==> src/rtl/mod_n_updown_counter.sv <==
// mod_n_updown_counter: modulo-N up/down counter with load, wrap/saturate, flags and wrap-event count
module mod_n_updown_counter #(
  parameter int WIDTH = 4,
  parameter int MODULUS = 12,
  parameter int SATURATE = 0,
  parameter int WRAP_W = 8
) (
  input  logic              clock,
  input  logic              rst,
  input  logic              en,
  input  logic              load,
  input  logic              updown,
  input  logic [WIDTH-1:0]  d_in,
  output logic [WIDTH-1:0]  d_out,
  output logic              tc,
  output logic              load_err,
  output logic              at_max,
  output logic              at_min,
  output logic [WRAP_W-1:0] wrap_cnt
);
  localparam logic [WIDTH:0] MODV = (WIDTH+1)'(MODULUS);
  localparam logic [WIDTH:0] ONE = (WIDTH+1)'(1);
  localparam logic [WIDTH:0] MAXV = MODV - ONE;
  logic [WIDTH:0] cur, nxt;
  logic bound, lerr, tc_n;
  // one extra bit keeps MODULUS == 2**WIDTH representable
  always_comb begin
    cur = {1'b0, d_out};
    lerr = {1'b0, d_in} >= MODV;
    bound = updown ? cur == MAXV : cur == '0;
    tc_n = !load && en && bound;
    nxt = load ? (lerr ? MAXV : {1'b0, d_in})
        : !en ? cur
        : bound ? (SATURATE != 0 ? cur : updown ? '0 : MAXV)
        : updown ? cur + ONE : cur - ONE;
  end
  assign at_max = cur == MAXV;
  assign at_min = d_out == '0;
  always_ff @(posedge clock or posedge rst) begin
    if (rst) begin
      d_out <= '0;
      tc <= 1'b0;
      load_err <= 1'b0;
      wrap_cnt <= '0;
    end else begin
      d_out <= nxt[WIDTH-1:0];
      tc <= tc_n;
      load_err <= load && lerr;
      if (tc_n && wrap_cnt != '1) wrap_cnt <= wrap_cnt + 1'b1;
    end
  end
endmodule

==> config.mk <==
export PLATFORM = asap7
export DESIGN_NAME = mod_n_updown_counter
export DESIGN_NICKNAME = d
export VERILOG_FILES = /design/src/rtl/mod_n_updown_counter.sv
export SDC_FILE = /design/constraint.sdc
export NUM_CORES = 1
export LEC_CHECK = 0
export BUFFER_PORTS_ARGS = -buffer_cell BUFx3_ASAP7_75t_R
export CAP_MARGIN = 20
export CORE_MARGIN = 1.2
export CORE_UTILIZATION = 45
export CORNER = BC
export DETAILED_ROUTE_END_ITERATION = 10
export HOLD_SLACK_MARGIN = 2.0
export PLACE_DENSITY = 0.82
export SLEW_MARGIN = 20
export SYNTH_ARGS = -nofsm -noshare
export SYNTH_HDL_FRONTEND = slang
export SYNTH_SLANG_ARGS = --single-unit
==> constraint.sdc <==
# times in ps, capacitances in fF
create_clock -name clock -period 550 [get_ports clock]
set_clock_uncertainty 20 [all_clocks]
set_input_delay 110 -clock clock [delete_from_list [all_inputs] [get_ports clock]]
set_output_delay 110 -clock clock [all_outputs]
set_load 1 [all_outputs]
Word level (Yosys, flattened, before mapping)

Index checks and enable logic that the tools add are counted.

Register bits: 14
Bits in latches: 0
Memory bits (writable): 0
ROM bits: 0
Input bits: 9
Output and inout port bits: 16
Word-level logic and storage cells: 24
Memories: 0

Add/subtract/negate cells: 3
$mul: 0
Divide/modulo/power cells: 0
$lt $le $gt $ge: 1
Equality and inequality tests: 2
Shifts and indexed selects: 0
Mux-type cells: 7
Bitwise logic cells: 0
Reduce and logical (&&, ||, !) cells: 7

Operators with widths:

| cell                                                                | number |
|---|---|
| 4-bit 2-to-1 mux                                                    | 6 |
| 8-bit by 1-bit adder with 8-bit output (second input constant)      | 1 |
| 8-bit != test (second input constant)                               | 1 |
| 4-bit by 1-bit adder with 4-bit output (second input constant)      | 1 |
| 4-bit equality test (second input constant)                         | 1 |
| 4-bit greater-or-equal comparator (second input constant)           | 1 |
| 1-bit logical AND                                                   | 4 |
| 4-bit zero test                                                     | 1 |
| 4-bit by 1-bit subtractor with 4-bit output (second input constant) | 1 |
| 2-bit nonzero test                                                  | 1 |
| 1-bit zero test                                                     | 1 |
| 1-bit 2-to-1 mux                                                    | 1 |

Logic depth before layout (Yosys ltp)

Gate-level depths: netlist of the first run.

Depth after elaboration: 5
Depth in mapped cells: 7

Least setup slack after synthesis of the first run

No wires, ideal clock.

Path kind: in2reg
Start: input en
End: register wrap_cnt[2]
Arrival: 220.8 ps
Data required time: 514.6 ps
Path slack: 293.8 ps
Stages on the path: 7
Path buffers: 1
Path through: BUFx3 > INVx1 > OR3x1 > AO21x2 > INVx3 > AND3x1 > XNOR2x1

Word-level cells in the longest chain between the ends: 3

RTL lines:

| what                           | RTL line | text |
|---|---|---|
| from (decl)                    | 10       | `input logic en,` |
| 1-bit logical AND (2 in a row) | 31       | `tc_n = !load && en && bound;` |
| via tc_n                       | 25       | `logic bound, lerr, tc_n;` |
| 1-bit logical AND              | 49       | `if (tc_n && wrap_cnt != '1) wrap_cnt <= wrap_cnt + 1'b1;` |
| to (signal assigned)           | 49       |  |
| to (decl)                      | 19       | `output logic [WRAP_W-1:0] wrap_cnt` |

The timed path passes the listed nets, and every way through them passes these cells.
A chain may end at the register's enable or synchronous reset.

Final worst setup path of the first run

Start: register d_out[0]
End: output at_max

Word-level cells in the longest chain between the ends: 1

RTL lines:

| what                   | RTL line | text |
|---|---|---|
| from (decl)            | 14       | `output logic [WIDTH-1:0] d_out,` |
| from (signal assigned) | 46       | `d_out <= nxt[WIDTH-1:0];` |
| 4-bit equality test    | 37       | `assign at_max = cur == MAXV;` |
| to (decl)              | 17       | `output logic at_max,` |

Every way passes these cells.

==> metrics.txt, run 1 <==
family of cells with the greatest summed delay on the critical path flip-flops; Static Leak just under 9 nW; post-CTS clock slew at the launch and capture registers of the worst setup and hold paths approximately 18 ps; CP Buf/Inv Count 1; worst setup path startpoint d_out[0]; number of input and output port buffers inserted 24; result of the run complete, no violations; Final setup violation count 0; maximum fanout along the worst path 6; reg-to-reg startpoint d_out[0]; first drt pass iteration count 2; number of distinct library cells after synthesis 29; least setup slack across all paths after layout between 200 and 300 ps; post-detailed-route count of antenna-violating nets 0; TritonCTS sink count 14; last weighted congestion value of the routability-driven placer 0.532; count of synthesis-stage warnings from yosys 1; slowest cell on the critical path DFFASRHQNx1_ASAP7_75t_R; CTS H-Tree Depth 1; highest ir drop seen on vdd ~0.0036 V; first-pass GRT wire length around 390 µm; type of the tightest min-delay check reg2reg; Max Freq ~3600 MHz; final critical-path required period ~280 ps; GRT Resource Usage Total between 5 and 6%; ordered cell list for the critical path NOR2x1, AND3x1, BUFx3; number of antenna cells inserted 0; via count approximately 900; number of global-route vias before repair just over 900; number of core rows 18; Die ar. around 58 µm²; Worst path max stage delay 61 ps; share of the clock period used by the worst path approximately half; slew at the pin with the worst max-slew slack ~82 ps; pin count of the biggest net entering global routing 15; share of cells above drive strength 1 a little under two fifths; number of buffers inserted during clock tree synthesis 3; # resized after CTS 0; root buffer cell BUFx2_ASAP7_75t_R; final count of hold timing violations 0; max-cap viol count 0; wire length per cell 1.41 µm; residual DRC count 0; Post-CTS Setup Bufs 0; num ports 25; Worst Min Path Start wrap_cnt[0]; ratio of total power to cell area about 9100 mW/mm²; cts-stage hold buffer count 0; worst slew slack as a fraction of its limit between 70% and 80%; height of the chip roughly 7.6 µm; leading cell types in the layout, fill and taps excluded BUFx3_ASAP7_75t_R, INVx1_ASAP7_75t_R, DFFASRHQNx1_ASAP7_75t_R, TIEHIx1_ASAP7_75t_R, OA21x2_ASAP7_75t_R; Startpoint Class register; average cell area after synthesis 0.135 µm²; data arrival time at the worst-slack endpoint between 100 and 150 ps; Die X 7.60 µm; CTS tree built; post-synthesis cell area 12.2 µm²; net count reported at finish 140; Crit. End Element output pin; Area Growth Syn to Fin 31.1%; commonest non-fill, non-tap cell in the layout BUFx3_ASAP7_75t_R; setup TNS 0 ps; total wire length approximately 230 µm; WP data required roughly 420 ps; post-detail-place hpwl 192 µm; Via density between 5 and 6; Final Cell Area 15.9 µm²; critical path start-end classification reg2out; Worst Setup Slack post-DPL roughly 280 ps; number of buffers on the longest clock path 2; share of the yosys chip area belonging to registers between 40% and 50%; setup repair after global routing missed its margin false; later-pin clock latency in the skew report between 30 and 40 ps; count of state elements after synthesis 14; Post-Syn Instances 90; total overflow reported by the global router 0; Placed Area about 16 µm²; DRT iter0 DRCs 7; max-slew violation count 0; standard cell core area 24.9 µm²; effective utilization at floorplan between 40% and 50%
-- cell type report --
cell class	count	area (µm²)
fillers	150	9.00
well taps	36	1.05
multi-input cells	51	5.58
flip-flops and latches	14	5.31
inverters	22	1.06
clock buffers	3	0.219
tie cells	14	0.612
repair buffers	24	2.10
-- flip-flops by register name, indices dropped and copies added (netlist names) --
name,cells
load_err,1
wrap_cnt,8
d_out,4
tc,1
-- routing by layer --
| layer | routed length, µm | global-route usage [%] | vias up |
|---|---|---|---|
| M7 | 0 | 0 | - |
| M6 | 0 | 0 | 0 |
| M5 | 11 | 3.36 | 0 |
| M4 | 17 | 1.64 | 10 |
| M3 | 117 | 10.4 | 54 |
| M2 | 84 | 9.68 | 481 |
| M1 | - | - | 352 |
-- cells by family after synthesis --
family          Yosys count  share of synthesized area (%)
buf+inv                  24                           10.1
other cells               1                          0.360
fa+ha+maj                 1                           1.68
flops                    14                           43.6
xor+xnor                  5                           6.95
compound gates           18                           16.5
simple gates             27                           20.7
-- synthesized netlist by cell type --
cell	instances	share of area (%)
AND2x2_ASAP7_75t_R	4	2.9
AND3x1_ASAP7_75t_R	4	2.9
AND4x1_ASAP7_75t_R	2	1.7
AND5x1_ASAP7_75t_R	2	1.9
AO21x1_ASAP7_75t_R	2	1.4
AO21x2_ASAP7_75t_R	1	0.84
AO221x1_ASAP7_75t_R	1	1.2
AOI211x1_ASAP7_75t_R	1	1.4
AOI21x1_ASAP7_75t_R	4	3.8
BUFx2_ASAP7_75t_R	1	0.60
BUFx3_ASAP7_75t_R	1	0.72
DFFASRHQNx1_ASAP7_75t_R	14	44
FAx1_ASAP7_75t_R	1	1.7
INVx1_ASAP7_75t_R	16	5.8
INVx2_ASAP7_75t_R	5	2.4
INVx3_ASAP7_75t_R	1	0.60
NAND2x1_ASAP7_75t_R	1	0.72
NOR2x1_ASAP7_75t_R	3	2.2
OA211x2_ASAP7_75t_R	1	0.96
OA21x2_ASAP7_75t_R	7	5.9
OAI21x1_ASAP7_75t_R	1	0.96
OR2x2_ASAP7_75t_R	1	0.72
OR3x1_ASAP7_75t_R	6	4.3
OR4x1_ASAP7_75t_R	3	2.5
OR5x1_ASAP7_75t_R	1	0.96
TIEHIx1_ASAP7_75t_R	1	0.36
XNOR2x1_ASAP7_75t_R	3	4.3
XNOR2x2_ASAP7_75t_R	1	1.3
XOR2x2_ASAP7_75t_R	1	1.3
-- metrics by stage --
step	hold slack (ps)	utilization, %	power [mW]	instances
finish	24.7	63.9	0.144	164
CTS	24.3	63.9	0.145	164
detailed placement	24.3	63.0	0.126	161
global route	25.9	63.9	0.150	164
floorplan	21.8	-	0.105	103
global placement	23.1	63.0	0.125	161
-- power by group --
group / internal (mW) / switching, mW / total [mW]
Clock: 0.00742 / 0.0118 / 0.0192
Sequential: 0.0473 / 0.0130 / 0.0603
Combinational: 0.0368 / 0.0281 / 0.0649
-- final timing paths --
kind | endpoint | slack, ps | cells past startpoint
max | at_max | 272 | 3
min | wrap_cnt[0] | 25 | 1
max reg2reg | d_out[2] | 330 | 6
min reg2reg | wrap_cnt[0] | 25 | 1
max in group asynchronous | d_out[3] | 422 | 2
min in group asynchronous | wrap_cnt[1] | 74 | 2
Power figures use the tool's default switching activity.
==> inputs of run 2 (changes only) <==
- ABC_AREA: default -> 1
- PLACE_DENSITY: 0.82 -> 0.8
- clock period: 550 -> 280 ps (I/O delays scaled with it)
==> run 2 against run 1 <==
Largest cell class unchanged. Power rose by 73%. Sequential share of layout area fell by 5.4 points. Wire length rose by 13%. Critical endpoint unchanged.
==> metrics.txt, run 2 <==
share of the yosys chip area belonging to registers 35.1% (-8.5 points); total overflow reported by the global router 0 (unchanged); Final setup violation count 0 (unchanged); worst slew slack as a fraction of its limit 72.3% (-2.1 points); Post-Syn Instances 111 (+23%); Area Growth Syn to Fin 25.9%; async set-reset flop share out of synthesis 100% (unchanged); highest ir drop seen on vdd 0.00947 V (+160%); later-pin clock latency in the skew report 31 ps (about the same); root buffer cell BUFx2_ASAP7_75t_R; GRT Resource Usage Total 5.25% (+0.14 points); least setup slack across all paths after layout 45.6 ps (-227 ps); Crit. End Element output pin; leading cell types in the layout, fill and taps excluded BUFx3_ASAP7_75t_R, INVx1_ASAP7_75t_R, OAI21x1_ASAP7_75t_R; Die ar. 67.2 µm² (+16%); Post-CTS Setup Bufs 0 (unchanged); largest registers wrap_cnt x8, d_out x4; top cells by area, synth DFFASRHQNx1_ASAP7_75t_R, OAI21x1_ASAP7_75t_R, XOR2x2_ASAP7_75t_R, NOR2x1_ASAP7_75t_R, INVx1_ASAP7_75t_R; Top FF cell, synth DFFASRHQNx1_ASAP7_75t_R; CP Depth 4 (+1); post-CTS clock slew at the launch and capture registers of the worst setup and hold paths 18 ps (about the same); WP data required 204 ps (-216 ps); CP Buf/Inv Count 2 (+1); share of cells above drive strength 1 31.5% (-6.7 points); footprint of the multi-input gates 8.34 µm² (+49%); data arrival time at the worst-slack endpoint 158 ps (+11 ps); leading post-synthesis cells by instance count INVx1_ASAP7_75t_R, OAI21x1_ASAP7_75t_R, DFFASRHQNx1_ASAP7_75t_R; final critical-path required period ~230 ps; ratio of total power to cell area 13100 mW/mm² (+44%); type of the tightest min-delay check in2reg; share of the clock period used by the worst path 83.7%; post-detail-place hpwl 230 µm (+19%); number of global-route vias before repair 1029 (+13%); first drt pass iteration count 2 (unchanged); setup repair after global routing missed its margin false; TritonCTS sink count 14 (unchanged); commonest non-fill, non-tap cell in the layout BUFx3_ASAP7_75t_R; max-slew violation count 0 (unchanged); leading area contributor after synthesis DFFASRHQNx1_ASAP7_75t_R; total wire length 261 µm (+13%); internal portion of total power 154 µW (+68%); cell depth of the worst hold path 2 (+1); fraction of the mapped netlist area in adder cells 1.35% (-0.33 points); num ports 25 (unchanged); effective utilization at floorplan 48.9% (+0.14 points); post-synthesis cell area 15.1 µm² (+24%); via count 992 (+11%); result of the run complete, no violations; xor/xnor share of the synthesized area 9.64% (+2.7 points); height of the chip 8.20 µm (+7.9%); cell with the most instances after synthesis INVx1_ASAP7_75t_R; family of cells with the greatest summed delay on the critical path flip-flops; wire length per cell 1.38 µm (-2.0%); Biggest register wrap_cnt; count of cells along the worst register-to-register path 6 (unchanged); ordered cell list for the critical path NOR2x1, INVx1, NOR2x1, BUFx3; DRT iter0 DRCs 24 (+17); # resized after CTS 0 (unchanged); filler instances 174 (+16%); residual DRC count 0 (unchanged); Static Leak 10.0 nW (+16%); clock network fraction of design power 22.1% (+8.8 points); number of distinct library cells after synthesis 28 (-3.4%); number of core rows 20 (+2); sum of internal, switching and leakage power 249 µW (+73%); Final Cell Area 19.0 µm² (+19%); dominant combinational cell family by area after synthesis simple AND/OR/NAND/NOR gates; CTS tree built; simple-gate area share of the yosys netlist 25.6% (+4.8 points); Worst path max stage delay 58 ps (-3 ps); slew at the pin with the worst max-slew slack 88.7 ps (+6.73 ps); proportion of power drawn by combinational gates 42.2% (-2.8 points); critical path start-end classification reg2out; Die X 8.20 µm (+7.9%); average cell area after synthesis 0.136 µm² (+0.81%); standard cell core area 30.9 µm² (+24%); Via density 5.25 (-4.0%); setup TNS 0 ps (unchanged); proportion of power drawn by flip-flops and latches 35.7% (-6.0 points); last weighted congestion value of the routability-driven placer 0.476 (-11%); max FFs per register 8 (unchanged); Worst Setup Slack post-DPL 75.7 ps (-201 ps); max-cap viol count 0 (unchanged); Max Freq about 4300 MHz; cts-stage hold buffer count 0 (unchanged); most used cell along the critical path NOR2x1_ASAP7_75t_R; final core area utilization 61.6% (-2.3 points); net count reported at finish 160 (+14%); Sw Share 38.3% (+1.7 points); fraction of post-synthesis cell area in the top cell type by area 35.1% (-8.5 points); footprint of the flip-flops and latches 5.31 µm² (unchanged); number of antenna cells inserted 0 (unchanged); CTS H-Tree Depth 1 (unchanged); net load switching power 95.3 µW (+80%); count of synthesis-stage warnings from yosys 1 (unchanged); share of the synthesized area in compound gates (AO/OA/AOI/OAI) 18.6% (+2.1 points); maximum fanout along the worst path 4 (-2); final count of hold timing violations 0 (unchanged); first-pass GRT wire length 448 µm (+16%); slowest cell on the critical path DFFASRHQNx1_ASAP7_75t_R; Startpoint Class register; Placed Area 18.6 µm² (+19%); count of state elements after synthesis 14 (unchanged); number of input and output port buffers inserted 24 (unchanged); pin count of the biggest net entering global routing 15 (unchanged); post-detailed-route count of antenna-violating nets 0 (unchanged); number of buffers on the longest clock path 2 (unchanged); number of buffers inserted during clock tree synthesis 3 (unchanged)
-- run 2: power groups by stage --
stage / sequential, mW / combinational, mW / clock (mW)
floorplan: 0.0818 / 0.0925 / 0
global placement: 0.0904 / 0.104 / 0
detailed placement: 0.0909 / 0.105 / 0
CTS: 0.0891 / 0.106 / 0.0561
global route: 0.0903 / 0.111 / 0.0591
finish: 0.0889 / 0.105 / 0.0550
-- run 2: cell type report --
type                    instances  share of cell area, %
tie cells                      14                   3.22
flip-flops and latches         14                   27.9
multi-input cells              69                   43.8
inverters                      24                   5.90
repair buffers                 24                   11.0
clock buffers                   4                   2.07
well taps                      40                   6.13
-- run 2: cell families after synthesis --
group	after synthesis
XOR/XNOR	9
flip-flops	14
AO/OA/AOI/OAI	24
other	1
adder cells (fa/ha/maj)	1
AND/OR/NAND/NOR	35
buffers and inverters	27
-- run 2: worst paths after layout --
kind	start	slack (ps)	endpoint
min in group asynchronous	rst	20	wrap_cnt[1]
worst max-delay path	d_out[0]	46	at_max
max in group asynchronous	rst	203	d_out[3]
worst min register to register	wrap_cnt[7]	22	wrap_cnt[7]
worst max register to register	d_out[0]	72	wrap_cnt[6]
worst min-delay path	d_in[2]	15	load_err
-- run 2: metrics by stage --
step           hold slack (ps)  cells
6_report                  14.7    189
5_1_grt                   11.7    189
4_1_cts                   13.4    189
3_5_place_dp              21.8    185
3_3_place_gp              20.6    185
2_1_floorplan             19.7    124
-- run 2: per-layer routing --
layer,global-route usage (%),wire (µm),vias up
M3,10.9,130,54
M6,0,0,0
M2,9.59,84,526
M5,2.78,12,0
M7,0,0,-
M4,2.50,32,10
M1,-,-,402
==> inputs of run 3 (changes only) <==
- clock period: 280 -> 240 ps (I/O delays scaled with it)
==> run 3 against run 2 <==
Critical path depth did not move. Core utilization fell by 0.57 points. Count of clock-buffer cells in the layout fell by 1. Power rose by 7.5%. Critical path type unchanged. Highest routed layer unchanged.
==> metrics.txt, run 3 (synthesis results as in run 2) <==
result of the run complete, no violations; first-pass GRT wire length 446 µm (-0.45%); pin count of the biggest net entering global routing 15 (unchanged); wire length per cell 1.30 µm (-6.0%); max-slew violation count 0 (unchanged); filler instances 175 (+0.57%); Max Freq approximately 4500 MHz; share of the clock period used by the worst path 92.7%; last weighted congestion value of the routability-driven placer 0.478 (+0.42%); share of cells above drive strength 1 31.1% (-0.46 points); post-detail-place hpwl 217 µm (-5.7%); data arrival time at the worst-slack endpoint 155 ps (-4 ps); Startpoint Class register; cts-stage hold buffer count 0 (unchanged); Crit. End Element output pin; later-pin clock latency in the skew report 31 ps (about the same); total wire length 244 µm (-6.5%); net count reported at finish 160 (unchanged); highest ir drop seen on vdd 0.00891 V (-5.9%); number of buffers on the longest clock path 2 (unchanged); # resized after CTS 0 (unchanged); Biggest register wrap_cnt; slew at the pin with the worst max-slew slack 85.4 ps (-3.31 ps); CTS H-Tree Depth 1 (unchanged); WP data required 172 ps (-32 ps); number of buffers inserted during clock tree synthesis 3 (unchanged); Placed Area 18.6 µm² (unchanged); final count of hold timing violations 0 (unchanged); CTS tree built; largest registers wrap_cnt x8, d_out x4; Final setup violation count 0 (unchanged); number of cells after detailed placement 185 (unchanged); height of the chip 8.20 µm (unchanged); Via density 5.26 (+0.23%); footprint of the multi-input gates 8.34 µm² (unchanged); ratio of total power to cell area 14200 mW/mm² (+8.5%); max-cap viol count 0 (unchanged); Die ar. 67.2 µm² (unchanged); effective utilization at floorplan 48.9% (unchanged); setup TNS 0 ps (unchanged); Die X 8.20 µm (unchanged); final critical-path required period 223 ps; Area Growth Syn to Fin 24.8%; maximum fanout along the worst path 4 (unchanged); post-CTS clock slew at the launch and capture registers of the worst setup and hold paths 16 ps (-3 ps); root buffer cell BUFx2_ASAP7_75t_R; sum of internal, switching and leakage power 268 µW (+7.5%); post-detailed-route count of antenna-violating nets 0 (unchanged); Post-CTS Setup Bufs 0 (unchanged); critical path start-end classification reg2out; number of global-route vias before repair 1008 (-2.0%); TritonCTS sink count 14 (unchanged); Static Leak 9.89 nW (-1.5%); number of input and output port buffers inserted 24 (unchanged); footprint of the flip-flops and latches 5.31 µm² (unchanged); final core area utilization 61.0% (-0.57 points); max FFs per register 8 (unchanged); via count 989 (-0.30%); worst slew slack as a fraction of its limit 73.3% (+1.0 points); total overflow reported by the global router 0 (unchanged); number of core rows 20 (unchanged); non-filler instance count after layout 188 (-0.53%); leading cell types in the layout, fill and taps excluded BUFx3_ASAP7_75t_R, INVx1_ASAP7_75t_R, OAI21x1_ASAP7_75t_R; num ports 25 (unchanged); Final Cell Area 18.9 µm² (-0.92%); commonest non-fill, non-tap cell in the layout BUFx3_ASAP7_75t_R; setup repair after global routing missed its margin false; type of the tightest min-delay check in2reg; standard cell core area 30.9 µm² (unchanged); DRT iter0 DRCs 3 (-88%); GRT Resource Usage Total 5.13% (-0.13 points); residual DRC count 0 (unchanged); number of antenna cells inserted 0 (unchanged); first drt pass iteration count 2 (unchanged)
-- run 3: cell types whose count changed in the layout (fill, tap and decap cells not counted) --
cell | previous run | this run
BUFx8_ASAP7_75t_R | 1 | 0
-- run 3: layer usage --
layer / GRT usage (%) / vias up / wire, µm
M1: - / 401 / -
M2: 10.3 / 529 / 82
M3: 9.95 / 50 / 121
M4: 2.38 / 9 / 30
M5: 2.65 / 0 / 10
M6: 0 / 0 / 0
M7: 0 / - / 0
-- run 3: worst paths after layout --
| kind | from | endpoint | slack (ps) | cells after the start |
|---|---|---|---|---|
| min reg2reg | wrap_cnt[7] | wrap_cnt[7] | 22 | 1 |
| max reg2reg | d_out[2] | wrap_cnt[0] | 39 | 6 |
| min | d_in[2] | load_err | 8 | 2 |
| min in group asynchronous | rst | wrap_cnt[3] | 13 | 2 |
| max | d_out[0] | at_max | 17 | 4 |
| max in group asynchronous | rst | wrap_cnt[1] | 172 | 2 |
-- run 3: layout make-up --
class	instances	area share, %
Multi-Input combinational cell	69	44.2
Sequential cell	14	28.1
Timing Repair Buffer	24	11.1
Tap cell	40	6.18
Inverter	24	5.95
Tie cell	14	3.25
Clock buffer	3	1.16
-- run 3: power breakdown --
group          internal, mW  switching [mW]  leakage (nW)  total (mW)
Clock                0.0170          0.0256         0.130      0.0426
Sequential           0.0812          0.0227          1.54       0.104
Combinational        0.0628          0.0586          8.22       0.121
-- run 3: metrics by stage --
step / setup slack [ps] / hold slack (ps)
after global placement: 43.2 / 20.7
after global routing: 9.25 / 6.50
final: 17.5 / 8.48
after CTS: 15.4 / 7.52
after detailed placement: 41.3 / 21.6
after floorplan: 49.7 / 19.7
-- run 3: critical path, stage by stage, from the launching register on --
cell,delay (ps)
DFFASRHQNx1_ASAP7_75t_R,57
NOR2x1_ASAP7_75t_R,24
INVx1_ASAP7_75t_R,18
NOR2x1_ASAP7_75t_R,10
BUFx3_ASAP7_75t_R,15
